--- src/rtl/traffic_pkg.sv ---
// ============================================================================
// Module  : traffic_pkg
// Brief   : Shared state encoding and light patterns for the two-road
//           intersection controller. NIGHT exists only with NIGHT_MODE_EN.
// Revision: 1.0 - initial release
// ============================================================================
`default_nettype none

package traffic_pkg;

    localparam int STATE_W = 3;
    localparam int COUNT_W = 7;
    localparam int LIGHT_W = 3;

    typedef enum logic [STATE_W-1:0] {
        MAIN_GREEN  = 3'd0,
        MAIN_YELLOW = 3'd1,
        SIDE_GREEN  = 3'd2,
`ifdef NIGHT_MODE_EN
        SIDE_YELLOW = 3'd3,
        NIGHT       = 3'd4
`else
        SIDE_YELLOW = 3'd3
`endif
    } state_t;

    // Light patterns are {R,Y,G}
    localparam logic [LIGHT_W-1:0] LT_RED = 3'b100;
    localparam logic [LIGHT_W-1:0] LT_YEL = 3'b010;
    localparam logic [LIGHT_W-1:0] LT_GRN = 3'b001;
    localparam logic [LIGHT_W-1:0] LT_OFF = 3'b000;

    function automatic logic [COUNT_W-1:0] to_count(input int ticks);
        return ticks[COUNT_W-1:0];
    endfunction

endpackage : traffic_pkg

`default_nettype wire

--- src/rtl/tick_gen.sv ---
// ============================================================================
// Module  : tick_gen
// Brief   : Free-running divider producing a registered one-cycle enable
//           every DIV clocks; no derived clock is generated.
// Revision: 1.0 - initial release
// ============================================================================
`default_nettype none

module tick_gen #(
    parameter int DIV = 50000000
) (
    input  logic CLK_50M,
    input  logic CLR,
    output logic tick
);

    localparam int CW = (DIV > 1) ? $clog2(DIV) : 1;
    localparam logic [CW-1:0] C_LAST = CW'(DIV - 1);

    logic [CW-1:0] r_cnt;
    logic          r_tick;
    logic          w_wrap;

    assign w_wrap = (r_cnt == C_LAST);

    always_ff @(posedge CLK_50M or posedge CLR) begin
        if (CLR) begin
            r_cnt  <= '0;
            r_tick <= 1'b0;
        end else begin
            r_cnt  <= w_wrap ? '0 : r_cnt + 1'b1;
            r_tick <= w_wrap;
        end
    end

    assign tick = r_tick;

endmodule : tick_gen

`default_nettype wire

--- src/rtl/traffic_light_ctrl.sv ---
// ============================================================================
// Module  : traffic_light_ctrl
// Brief   : Main/side intersection controller: 1 Hz tick, Moore phase FSM,
//           latched side-road requests, seconds countdown. Optional night
//           blink mode via NIGHT_MODE_EN.
// Revision: 1.0 - initial release
// ============================================================================
`default_nettype none

module traffic_light_ctrl
    import traffic_pkg::*;
#(
    parameter int CLK_FREQ     = 50000000,
    parameter int TICK_FREQ    = 1,
    parameter int T_GREEN      = 25,
    parameter int T_SIDE_GREEN = 15,
    parameter int T_YELLOW     = 5
) (
    input  logic         CLK_50M,
    input  logic         CLR,
    input  logic         side_req,
`ifdef NIGHT_MODE_EN
    input  logic         night,
`endif
    output logic [2:0]   main_light,
    output logic [2:0]   side_light,
    output logic [6:0]   count_sec,
    output logic         tick
);

    localparam int DIV = CLK_FREQ / TICK_FREQ;

    localparam logic [COUNT_W-1:0] C_T_GREEN  = to_count(T_GREEN);
    localparam logic [COUNT_W-1:0] C_T_SGREEN = to_count(T_SIDE_GREEN);
    localparam logic [COUNT_W-1:0] C_T_YELLOW = to_count(T_YELLOW);

    logic                 w_tick;

    state_t               r_state;
    logic [COUNT_W-1:0]   r_count;
    logic [LIGHT_W-1:0]   r_main;
    logic [LIGHT_W-1:0]   r_side;
    logic                 r_req;

    state_t               w_state_nxt;
    logic [COUNT_W-1:0]   w_count_nxt;
    logic [LIGHT_W-1:0]   w_main_nxt;
    logic [LIGHT_W-1:0]   w_side_nxt;
    logic                 w_serve;

    tick_gen #(
        .DIV     (DIV)
    ) u_tick_gen (
        .CLK_50M (CLK_50M),
        .CLR     (CLR),
        .tick    (w_tick)
    );

    always_ff @(posedge CLK_50M or posedge CLR) begin
        if (CLR) begin
            r_state <= MAIN_GREEN;
            r_count <= C_T_GREEN;
            r_main  <= LT_GRN;
            r_side  <= LT_RED;
            r_req   <= 1'b0;
        end else begin
            r_state <= w_state_nxt;
            r_count <= w_count_nxt;
            r_main  <= w_main_nxt;
            r_side  <= w_side_nxt;
            // Entering side green serves the waiting vehicle, so clear beats set
            r_req   <= (r_req | side_req) & ~w_serve;
        end
    end

    always_comb begin
        w_state_nxt = r_state;
        w_count_nxt = r_count;
        w_main_nxt  = r_main;
        w_side_nxt  = r_side;

        case (r_state)
            MAIN_GREEN, MAIN_YELLOW, SIDE_GREEN, SIDE_YELLOW
`ifdef NIGHT_MODE_EN
            , NIGHT
`endif
            : begin
                if (w_tick) begin
`ifdef NIGHT_MODE_EN
                    if (night) begin
                        w_state_nxt = NIGHT;
                        w_count_nxt = '0;
                        if (r_state == NIGHT && r_main == LT_YEL) begin
                            w_main_nxt = LT_OFF;
                            w_side_nxt = LT_OFF;
                        end else begin
                            w_main_nxt = LT_YEL;
                            w_side_nxt = LT_YEL;
                        end
                    end else if (r_state == NIGHT) begin
                        w_state_nxt = MAIN_GREEN;
                        w_count_nxt = C_T_GREEN;
                        w_main_nxt  = LT_GRN;
                        w_side_nxt  = LT_RED;
                    end else
`endif
                    if (r_count > 7'd1) begin
                        w_count_nxt = r_count - 7'd1;
                    end else begin
                        case (r_state)
                            MAIN_GREEN: begin
                                // Without a pending request main green extends indefinitely
                                if (r_req) begin
                                    w_state_nxt = MAIN_YELLOW;
                                    w_count_nxt = C_T_YELLOW;
                                    w_main_nxt  = LT_YEL;
                                    w_side_nxt  = LT_RED;
                                end
                            end
                            MAIN_YELLOW: begin
                                w_state_nxt = SIDE_GREEN;
                                w_count_nxt = C_T_SGREEN;
                                w_main_nxt  = LT_RED;
                                w_side_nxt  = LT_GRN;
                            end
                            SIDE_GREEN: begin
                                w_state_nxt = SIDE_YELLOW;
                                w_count_nxt = C_T_YELLOW;
                                w_main_nxt  = LT_RED;
                                w_side_nxt  = LT_YEL;
                            end
                            default: begin
                                w_state_nxt = MAIN_GREEN;
                                w_count_nxt = C_T_GREEN;
                                w_main_nxt  = LT_GRN;
                                w_side_nxt  = LT_RED;
                            end
                        endcase
                    end
                end
            end
            default: begin
                // Corrupted encoding: recover through yellow, side held red
                w_state_nxt = MAIN_YELLOW;
                w_count_nxt = C_T_YELLOW;
                w_main_nxt  = LT_YEL;
                w_side_nxt  = LT_RED;
            end
        endcase
    end

    assign w_serve = (w_state_nxt == SIDE_GREEN) && (r_state != SIDE_GREEN);

    assign main_light = r_main;
    assign side_light = r_side;
    assign count_sec  = r_count;
    assign tick       = w_tick;

endmodule : traffic_light_ctrl

`default_nettype wire

--- config.mk ---
export PLATFORM = asap7
export DESIGN_NAME = traffic_light_ctrl
export DESIGN_NICKNAME = d
export VERILOG_FILES = /design/src/rtl/traffic_pkg.sv /design/src/rtl/tick_gen.sv /design/src/rtl/traffic_light_ctrl.sv
export SDC_FILE = /design/constraint.sdc
export NUM_CORES = 1
export LEC_CHECK = 0
export BUFFER_PORTS_ARGS = -buffer_cell BUFx2_ASAP7_75t_R
export CORE_MARGIN = 2
export CORE_UTILIZATION = 62
export CORNER = TC
export DETAILED_ROUTE_END_ITERATION = 8
export GPL_TIMING_DRIVEN = 0
export HOLD_SLACK_MARGIN = 10.0
export PLACE_DENSITY = 0.83
export SLEW_MARGIN = 20
export SYNTH_ARGS = -nofsm -noshare
export SYNTH_HDL_FRONTEND = slang
export SYNTH_HIERARCHICAL = 1
export SYNTH_MINIMUM_KEEP_SIZE = 0
export SYNTH_SLANG_ARGS = --single-unit
--- constraint.sdc ---
# times in ps, capacitances in fF
create_clock -name CLK_50M -period 710 [get_ports CLK_50M]
set_input_delay 142 -clock CLK_50M [delete_from_list [all_inputs] [get_ports CLK_50M]]
set_output_delay 142 -clock CLK_50M [all_outputs]
set_load 1 [all_outputs]
==> run metrics, run 1 <==
routed length per placed instance 1.59 um; number of vias per cell 6.78; worst skew pair latency 56 ps; vias in the first global route 1954; number of antenna cells inserted 0; most instantiated library cell after synthesis DFFASRHQNx1; filler cell count in the final layout about 270; skew final 5.33 ps; level count of the clock H-tree 2; largest net degree at the start of global routing 28; min-delay worst type reg -> reg; total routing resource utilization after global routing 5.25%; Lkg Pwr 30.7 nW; final setup vio count 0; net total in the final layout 285; DP HPWL roughly 400 um; Top FF cell, synth DFFASRHQNx1; area of the core 51.2 sq um; Die ar. ~130 sq um; register bit count reported by yosys 43; outcome complete, no violations; IO Count 17; Post-Synthesis Cells between 200 and 250; post-CTS setup repair buffer count 0; total area of multi-input combinational cells 15.0 sq um; chip width between 10 and 15 um; peak clock frequency supported by timing approximately 3.0 GHz; hold violation total from the final report 0; crit end category output port; reg-to-reg startpoint u_tick_gen/r_cnt[0]; IR drop worst, VDD 0.000782 V; worst endpoint data arrival time about 190 ps; leading post-synthesis cells by instance count DFFASRHQNx1, INVx1, OR4x1; wire length after detailed routing 531 um; CP startpoint count_sec[1]; post-synthesis instance area 33.8 sq um; Worst Path Required 568 ps; global-route wire length before repair 887 um; setup repair after global routing missed its margin false; part of the cycle the worst path needs 46.9%; number of distinct library cells after synthesis 40; first-pass detailed-route iteration total 3; CTS tree done; Least-Margin Pin Slew around 220 ps; R2R Setup Slk 393 ps; cell area power density 2160 mW/mm^2; PnR worst setup slack 377 ps; via total after detailed routing 2271; Yosys top cell area share 48.3%; number of max-capacitance violations reported 0; dominant cell type by area after synthesis DFFASRHQNx1; effective utilization at floorplan about two thirds; endpoint of the most critical register-to-register path u_tick_gen/r_cnt[11]; type of element launching the critical path flop; synthesis-to-finish area growth 15.6%; worst rel slew slack 31.5%; length in cells of the worst reg-to-reg path 6; kind of critical path reg -> out; number of DRC markers after the initial detailed-route iteration approximately 110; setup TNS 0 ps; clk buf depth 2; synthesized area per cell roughly 0.15 sq um; critical path peak fanout 5; fin crit period around 330 ps; number of resized instances in the post-cts repair step 0; library cell used as clock root buffer BUFx2; final max-slew violation count 0; Inserted Clock Buffers 5; clock sinks 43; hold buffer count at CTS 0; Clock Pin Slew Worst Setup and Hold Paths 41 ps; endpoint of the most critical setup path count_sec[1]; number of design rule violations left after detail routing 0; Place WS roughly 400 ps; remaining global-route overflow 0; Sequential Area about 16 sq um; GP Congestion 0.588; Die Span Y between 10 and 15 um; number of rows created at floorplan 26; fraction of the yosys area taken by sequential cells 48.3%; total of buffers placed on input and output ports 16; Post-synth ARST share 100%; Warnings, synthesis 33; leading post-synthesis cells by cell area DFFASRHQNx1, OR4x1, XOR2x2; proportion of layout cells with a drive suffix above 1 28.3%; number of nets with antenna violations after detailed routing 0
[how the worst min path moves through the flow]
stage | from | end | slack, ps | depth (start not counted)
3_5_place_dp | u_tick_gen/r_cnt[0] | u_tick_gen/r_cnt[0] | 57 | 0
5_1_grt | side_light[2] | side_light[2] | 58 | 1
2_1_floorplan | u_tick_gen/r_cnt[0] | u_tick_gen/r_cnt[0] | 55 | 0
3_3_place_gp | u_tick_gen/r_cnt[0] | u_tick_gen/r_cnt[0] | 57 | 0
6_report | side_light[2] | side_light[2] | 56 | 1
4_1_cts | side_light[2] | side_light[2] | 56 | 1
[metrics by stage]
| stage | cells | utilization, % | area [sq um] | hold WS, ps | total power, mW |
|---|---|---|---|---|---|
| finish | 335 | 76.3 | 39.1 | 55.9 | 0.0843 |
| global route | 335 | 76.3 | 39.1 | 58.4 | 0.0868 |
| CTS | 335 | 76.3 | 39.1 | 56.0 | 0.0845 |
| detailed placement | 327 | 74.8 | 38.3 | 57.4 | 0.0451 |
| global placement | 327 | 74.8 | 38.3 | 57.1 | 0.0451 |
| floorplan | 259 | - | 35.6 | 55.2 | 0.0446 |
[critical path, stage by stage, from the launching register on]
cell and delay, ps:
DFFASRHQNx1 83, INVx1 27, BUFx2 25
[cells by family (layout without fill, tap and decap cells)]
kind of cell	count (synthesis)	in the layout	synth area share [%]
AOI/OAI and AO/OA	43	43	15.4
xor gates and xnor gates	11	11	5.22
buffers and inverters	39	63	7.03
DFF	43	43	48.3
other	2	43	0.259
and+or+nand+nor	80	80	23.8
[layout by cell type, fill, tap and decap left out, drive strengths merged, types with 4 or more instances in the layout]
cell type	count
AOI21	4
DFFASRHQN	43
AND3	9
TIEHI	43
AO21	9
OR2	7
OR5	4
XOR2	9
NOR3	4
BUF	33
OR4	17
OA211	7
AND2	5
OR3	15
NAND2	10
OAI21	5
NOR2	4
OA21	5
INV	30
[layout make-up]
type | instances | area share (%)
Inverter | 29 | 3.36
Clock inverter | 1 | 0.224
Multi-Input combinational cell | 134 | 38.4
Clock buffer | 7 | 1.83
Tie cell | 43 | 4.82
Timing Repair Buffer | 16 | 2.99
Sequential cell | 43 | 41.7
Buffer | 10 | 2.72
Tap cell | 52 | 3.88
[metal layers]
layer / global-route usage (%) / wire (um) / part of all wire [%]
M2: 11.4 / 190 / 36
M6: 0 / 0 / 0
M7: 0 / 0 / 0
M3: 10.8 / 282 / 53
M4: 1.84 / 49 / 9.2
M5: 1.40 / 9 / 1.7
[report_power, final]
group	internal [mW]	leakage (nW)	switching (mW)	total, mW
sequential	0.0402	6.31	0	0.0402
clock	0.0173	0.921	0.0235	0.0408
combinational	0.000187	23.4	0.00307	0.00328
total	0.0577	30.7	0.0266	0.0843
[sequential cells by signal, indices dropped and copies added (netlist names)]
register / count
u_tick_gen/r_cnt: 26
count_sec: 7
main_light: 3
side_light: 3
r_state: 2
r_req: 1
u_tick_gen/tick: 1
Power figures use the tool's default switching activity.
==> inputs of run 2 (changes only) <==
- CORE_UTILIZATION: 62 -> 60
- PLACE_DENSITY: 0.83 -> 0.81
- clock period: 710 -> 330 ps (I/O delays scaled with it)
==> run metrics, run 2 (synthesized netlist as in run 1, its figures left out) <==
min-delay worst type in -> reg (was reg -> reg); number of vias per cell 6.59 (was 6.78); number of rows created at floorplan 27 (was 26); DP HPWL 420 um (was 402 um); number of resized instances in the post-cts repair step 0 (unchanged); final max-slew violation count 0 (unchanged); most used cells in the layout excluding fill and tap cells DFFASRHQNx1, TIEHIx1, INVx1 (unchanged); total area of multi-input combinational cells 15.0 sq um (unchanged); Layout Cells excl Fill 337 (was 335); IO Count 17 (unchanged); effective utilization at floorplan 62.6% (was 66.0%); largest net degree at the start of global routing 28 (unchanged); share of total power in the clock network 47.3% (was 48.4%); GP Congestion 0.587 (was 0.588); routed length per placed instance 1.64 um (was 1.59 um); part of the cycle the worst path needs 96.2%; Power, Total 177 uW (was 84.3 uW); buffers plus inverters on the worst setup path 2 (unchanged); clk buf depth 2 (unchanged); first-pass detailed-route iteration total 3 (unchanged); Lkg Pwr 30.6 nW (was 30.7 nW); total of buffers placed on input and output ports 16 (unchanged); number of DRC markers after the initial detailed-route iteration 68 (was 108); synthesis-to-finish area growth 15.6% (unchanged); number of antenna cells inserted 0 (unchanged); level count of the clock H-tree 2 (unchanged); library cell used as clock root buffer BUFx2 (unchanged); peak clock frequency supported by timing between 3 and 4 GHz; hold violation total from the final report 0 (unchanged); setup repair after global routing missed its margin false (unchanged); Sequential Area 16.3 sq um (unchanged); number of design rule violations left after detail routing 0 (unchanged); cell class contributing the biggest share of worst-path delay simple AND/OR/NAND/NOR gates (was flip-flops); clock sinks 43 (unchanged); setup TNS 0 ps (unchanged); vias in the first global route 2049 (was 1954); part of the total power dissipated in combinational logic 4.0% (was 3.9%); post-CTS setup repair buffer count 0 (unchanged); critical-path cell list OR5x1, BUFx6f, OR5x1, BUFx3, OR3x1, XOR2x2 (was INVx1, BUFx2); total routing resource utilization after global routing 5.17% (was 5.25%); filler cell count in the final layout 284 (was 265); number of nets with antenna violations after detailed routing 0 (unchanged); number of max-capacitance violations reported 0 (unchanged); Inserted Clock Buffers 5 (unchanged); remaining global-route overflow 0 (unchanged); switching part of the total power 33.3% (was 31.5%); worst skew pair latency 56 ps (about the same); register with the highest flop count u_tick_gen/r_cnt (unchanged); Place WS 18.0 ps (was 400 ps); net total in the final layout 285 (unchanged); outcome complete, no violations (unchanged); cell area power density 4540 mW/mm^2 (was 2160 mW/mm^2); wire length after detailed routing 552 um (was 531 um); PnR worst setup slack 12.6 ps (was 377 ps); Clock Pin Slew Worst Setup and Hold Paths 43 ps (was 41 ps); Least-Margin Pin Slew 218 ps (was 219 ps); cell total after placement 329 (was 327); standard cell with the maximum stage delay on the critical path DFFASRHQNx1 (unchanged); design area 39.1 sq um (unchanged); Die Span Y 11.5 um (was 11.4 um); sequential share of power 48.7% (was 47.7%); global-route wire length before repair 942 um (was 887 um); Post-Place Cell Area 38.3 sq um (about the same); crit end category flop (was output port); proportion of layout cells with a drive suffix above 1 28.3% (unchanged); fin crit period 317 ps; critical path peak fanout 9 (was 5); worst rel slew slack 31.8% (was 31.5%); max FFs per register 26 (unchanged); chip width 11.5 um (was 11.4 um); kind of critical path reg -> reg (was reg -> out); via total after detailed routing 2222 (was 2271); CTS tree done (unchanged); hold buffer count at CTS 0 (unchanged); type of element launching the critical path flop (unchanged); IR drop worst, VDD 0.00177 V (was 0.000782 V); area of the core 53.9 sq um (was 51.2 sq um); Worst Path Required 371 ps (was 568 ps); peak per-stage delay on the critical path 83 ps (about the same); Int Power 118 uW (was 57.7 uW); switching power 59.1 uW (was 26.6 uW); Die ar. 132 sq um (was 130 sq um); skew final 6.77 ps (was 5.33 ps); final setup vio count 0 (unchanged); worst endpoint data arrival time 359 ps (was 191 ps); most common cell type on the critical path OR5x1
run 2: changes by cell type in the layout (fill, tap and decap cells not counted):
| cell | delta |
|---|---|
| INVx4 | -1 |
| BUFx8 | -2 |
| BUFx10 | +1 |
| INVx3 | +1 |
| INVx5 | +1 |
run 2: worst paths after layout:
kind | from | endpoint | slack, ps | cells after the start
min in group asynchronous | CLR | main_light[2] | 39 | 2
max in group asynchronous | CLR | count_sec[0] | 218 | 2
hold / removal | side_req | r_req | 38 | 4
setup reg to reg | u_tick_gen/r_cnt[0] | u_tick_gen/r_cnt[11] | 13 | 6
hold reg to reg | side_light[2] | side_light[2] | 56 | 1
setup / recovery | u_tick_gen/r_cnt[0] | u_tick_gen/r_cnt[11] | 13 | 6
run 2: layout make-up:
| cell class | count | area share [%] |
|---|---|---|
| buffer | 10 | 2.72 |
| clock buffer | 6 | 1.46 |
| clock inverter | 2 | 0.448 |
| inverter | 29 | 3.36 |
| multi-input combinational | 134 | 38.4 |
| sequential | 43 | 41.7 |
| tap | 54 | 4.03 |
| tie | 43 | 4.82 |
| timing repair buffer | 16 | 2.99 |
run 2: power by group through the flow:
stage / clock network (mW) / registers, mW / logic (mW)
6_report: 0.0839 / 0.0865 / 0.00707
5_1_grt: 0.0890 / 0.0864 / 0.00782
4_1_cts: 0.0843 / 0.0865 / 0.00695
3_5_place_dp: 0 / 0.0900 / 0.00694
3_3_place_gp: 0 / 0.0900 / 0.00692
2_1_floorplan: 0 / 0.0900 / 0.00597
run 2: tightest hold or removal path, cell delays in order:
cell	delay [ps]
BUFx2	15
INVx1	7
AO32x1	21
INVx1	7
run 2: metrics by stage:
step | util, % | hold slack (ps)
final | 72.4 | 37.8
after global routing | 72.4 | 36.7
after CTS | 72.4 | 35.5
after detailed placement | 71.0 | 58.1
after global placement | 71.0 | 56.7
after floorplan | - | 55.2
run 2: layer usage:
layer | GRT usage [%] | share of wire (%) | vias up | routed length, um
M4 | 1.63 | 7.1 | 19 | 39
M7 | 0 | 0 | - | 0
M3 | 10.8 | 53 | 99 | 293
M1 | - | - | 848 | -
M6 | 0 | 0 | 0 | 0
M2 | 11.3 | 37 | 1256 | 206
M5 | 1.28 | 2.2 | 0 | 12
==> inputs of run 3 (changes only) <==
- ABC_AREA: default -> 1
- CORE_UTILIZATION: 60 -> 61
==> run metrics, run 3 <==
number of design rule violations left after detail routing 0 (unchanged); total routing resource utilization after global routing 5.70% (was 5.17%); type of element launching the critical path flop (unchanged); total of buffers placed on input and output ports 16 (unchanged); reg-to-reg startpoint u_tick_gen/r_cnt[0] (unchanged); number of max-capacitance violations reported 0 (unchanged); post-synthesis instance area 42.7 sq um (was 33.8 sq um); outcome complete, no violations (unchanged); CTS tree done (unchanged); DP HPWL 542 um (was 420 um); standard cell with the maximum stage delay on the critical path DFFASRHQNx1 (unchanged); synthesized area per cell 0.141 sq um (was 0.155 sq um); number of resized instances in the post-cts repair step 0 (unchanged); proportion of layout cells with a drive suffix above 1 23.1% (was 28.3%); fin crit period 274 ps (was 317 ps); part of the cycle the worst path needs 83.0% (was 96.2%); number of distinct library cells after synthesis 28 (was 40); worst hold stages 3 (was 4); leading post-synthesis cells by instance count NOR2x1, NAND2x1, DFFASRHQNx1 (was DFFASRHQNx1, INVx1, OR4x1); cell area power density 3810 mW/mm^2 (was 4540 mW/mm^2); net total in the final layout 370 (was 285); vias in the first global route 2536 (was 2049); endpoint of the most critical register-to-register path u_tick_gen/r_cnt[22] (was u_tick_gen/r_cnt[11]); Warnings, synthesis 33 (unchanged); cell total after placement 420 (was 329); skew final 6.42 ps (was 6.77 ps); number of vias per cell 5.92 (was 6.59); setup TNS 0 ps (unchanged); Clock Pin Slew Worst Setup and Hold Paths 39 ps (was 43 ps); level count of the clock H-tree 2 (unchanged); register bit count reported by yosys 43 (unchanged); Finished Core Util 72.0% (was 72.4%); via total after detailed routing 2533 (was 2222); number of rows created at floorplan 30 (was 27); hold buffer count at CTS 0 (unchanged); global-route wire length before repair 1150 um (was 942 um); IR drop worst, VDD 0.00155 V (was 0.00177 V); worst hold path endpoint r_req (unchanged); Yosys top cell area share 38.2% (was 48.3%); largest net degree at the start of global routing 28 (unchanged); kind of critical path reg -> reg (unchanged); dominant cell type by area after synthesis DFFASRHQNx1 (unchanged); hold violation total from the final report 0 (unchanged); leading post-synthesis cells by cell area DFFASRHQNx1, NOR2x1, NAND2x1 (was DFFASRHQNx1, OR4x1, XOR2x2); Power, Total 184 uW (was 177 uW); most used cells in the layout excluding fill and tap cells NOR2x1, NAND2x1, DFFASRHQNx1, TIEHIx1, INVx1 (was DFFASRHQNx1, TIEHIx1, INVx1); number of antenna cells inserted 0 (unchanged); first-pass detailed-route iteration total 3 (unchanged); design area 48.2 sq um (was 39.1 sq um); Die Span Y 12.4 um (was 11.5 um); peak per-stage delay on the critical path 80 ps (was 83 ps); setup repair after global routing missed its margin false (unchanged); Worst Hold Margin 25.0 ps (was 37.8 ps); R2R Setup Slk 56 ps (was 13 ps); final setup vio count 0 (unchanged); register with the highest flop count u_tick_gen/r_cnt (unchanged); worst skew pair latency 56 ps (about the same); final max-slew violation count 0 (unchanged); top metal layer carrying routed signals M5 (unchanged); startpoint of the lowest-slack hold path side_req (unchanged); number of DRC markers after the initial detailed-route iteration 78 (was 68); most common cell type on the critical path NOR2x2 (was OR5x1); Post-synth ARST share 100% (unchanged); worst endpoint data arrival time 311 ps (was 359 ps); Least-Margin Pin Slew 226 ps (was 218 ps); min-delay worst type in -> reg (unchanged); IO Count 17 (unchanged); M3 wire len 375 um (was 293 um); routed length per placed instance 1.54 um (was 1.64 um); chip width 12.4 um (was 11.5 um); library cell used as clock root buffer BUFx2 (unchanged); max FFs per register 26 (unchanged); fraction of the yosys area taken by sequential cells 38.2% (was 48.3%); remaining global-route overflow 0 (unchanged); number of nets with antenna violations after detailed routing 0 (unchanged); Die ar. 153 sq um (was 132 sq um); Layout Cells excl Fill 428 (was 337); Worst Path Required 367 ps (was 371 ps); most instantiated library cell after synthesis NOR2x1 (was DFFASRHQNx1); Inserted Clock Buffers 5 (unchanged); post-CTS setup repair buffer count 0 (unchanged); GP Congestion 0.541 (was 0.587); worst rel slew slack 29.4% (was 31.8%); clock sinks 43 (unchanged); Post-Synthesis Cells 303 (was 218); clk buf depth 2 (unchanged); Lkg Pwr 36.5 nW (was 30.6 nW); peak clock frequency supported by timing 3.65 GHz (was 3.15 GHz); Post-Place Cell Area 47.4 sq um (was 38.3 sq um); length in cells of the worst reg-to-reg path 6 (unchanged); Top FF cell, synth DFFASRHQNx1 (unchanged); WL M2 242 um (was 206 um); critical path peak fanout 8 (was 9); critical-path cell list NOR2x2, NAND2x2, NOR2x2, NAND3x2, OAI21x1, NOR2x2 (was OR5x1, BUFx6f, OR5x1, BUFx3, OR3x1, XOR2x2); area of the core 66.9 sq um (was 53.9 sq um); Place WS 64.4 ps (was 18.0 ps); PnR worst setup slack 56.0 ps (was 12.6 ps); synthesis-to-finish area growth 12.9% (was 15.6%); wire length after detailed routing 659 um (was 552 um); most common cell after layout, fill and taps aside NOR2x1; effective utilization at floorplan 63.8% (was 62.6%); crit end category flop (unchanged); WL M4 33 um (was 39 um)
[run 3: cell types whose count changed after synthesis, moves of 6 or more]
cell,before,now
AND3x1,7,1
AO21x1,9,3
AOI21x1,4,11
INVx1,27,36
NAND2x1,9,47
NAND2x2,1,7
NAND3x1,2,11
NOR2x1,4,53
NOR2x2,0,12
OA211x2,7,0
OAI21x1,5,25
OR2x2,7,0
OR3x1,15,0
OR4x1,17,0
[run 3: worst max-delay path, delay by kind of cell (launching register included)]
kind | cells | cell delay [ps]
simple gates | 5 | 150
flops | 1 | 80
compound gates | 1 | 21
[run 3: final cells by class]
type                    count  area (sq um)
fillers                   364          18.7
clock buffers               7         0.744
well taps                  60          1.75
plain buffers               6         0.569
multi-input cells         212          23.9
clock inverters             1        0.0729
flip-flops and latches     43          16.3
inverters                  40          1.81
repair buffers             16          1.17
tie cells                  43          1.88
[run 3: kinds of logic (layout without fill, tap and decap cells)]
logic type / after synthesis / count (layout) / synth area share (%)
AOI/OAI and AO/OA: 43 / 43 / 11.8
and+or+nand+nor: 152 / 152 / 37.9
DFF: 43 / 43 / 38.2
xor gates and xnor gates: 17 / 17 / 6.39
buffers and inverters: 46 / 70 / 5.57
other: 2 / 43 / 0.205
[run 3: report_power, final]
| group | switching (mW) | internal [mW] |
|---|---|---|
| Sequential | 0 | 0.0865 |
| Clock | 0.0505 | 0.0395 |
| Combinational | 0.00674 | 0.000404 |
| Total | 0.0572 | 0.126 |
[run 3: worst max-delay path by stage]
stage / from / end / depth (start not counted)
floorplan: u_tick_gen/r_cnt[0] / u_tick_gen/r_cnt[12] / 6
global placement: u_tick_gen/r_cnt[0] / u_tick_gen/r_cnt[12] / 6
detailed placement: u_tick_gen/r_cnt[0] / u_tick_gen/r_cnt[12] / 6
CTS: count_sec[4] / count_sec[4] / 2
global route: u_tick_gen/r_cnt[0] / u_tick_gen/r_cnt[22] / 6
finish: u_tick_gen/r_cnt[0] / u_tick_gen/r_cnt[22] / 6
[run 3: routing by layer]
metal	up-vias	GRT usage, %
M1	1015	-
M2	1442	11.6
M3	63	13.2
M4	13	1.52
M5	0	0.965
M6	0	0
M7	-	0
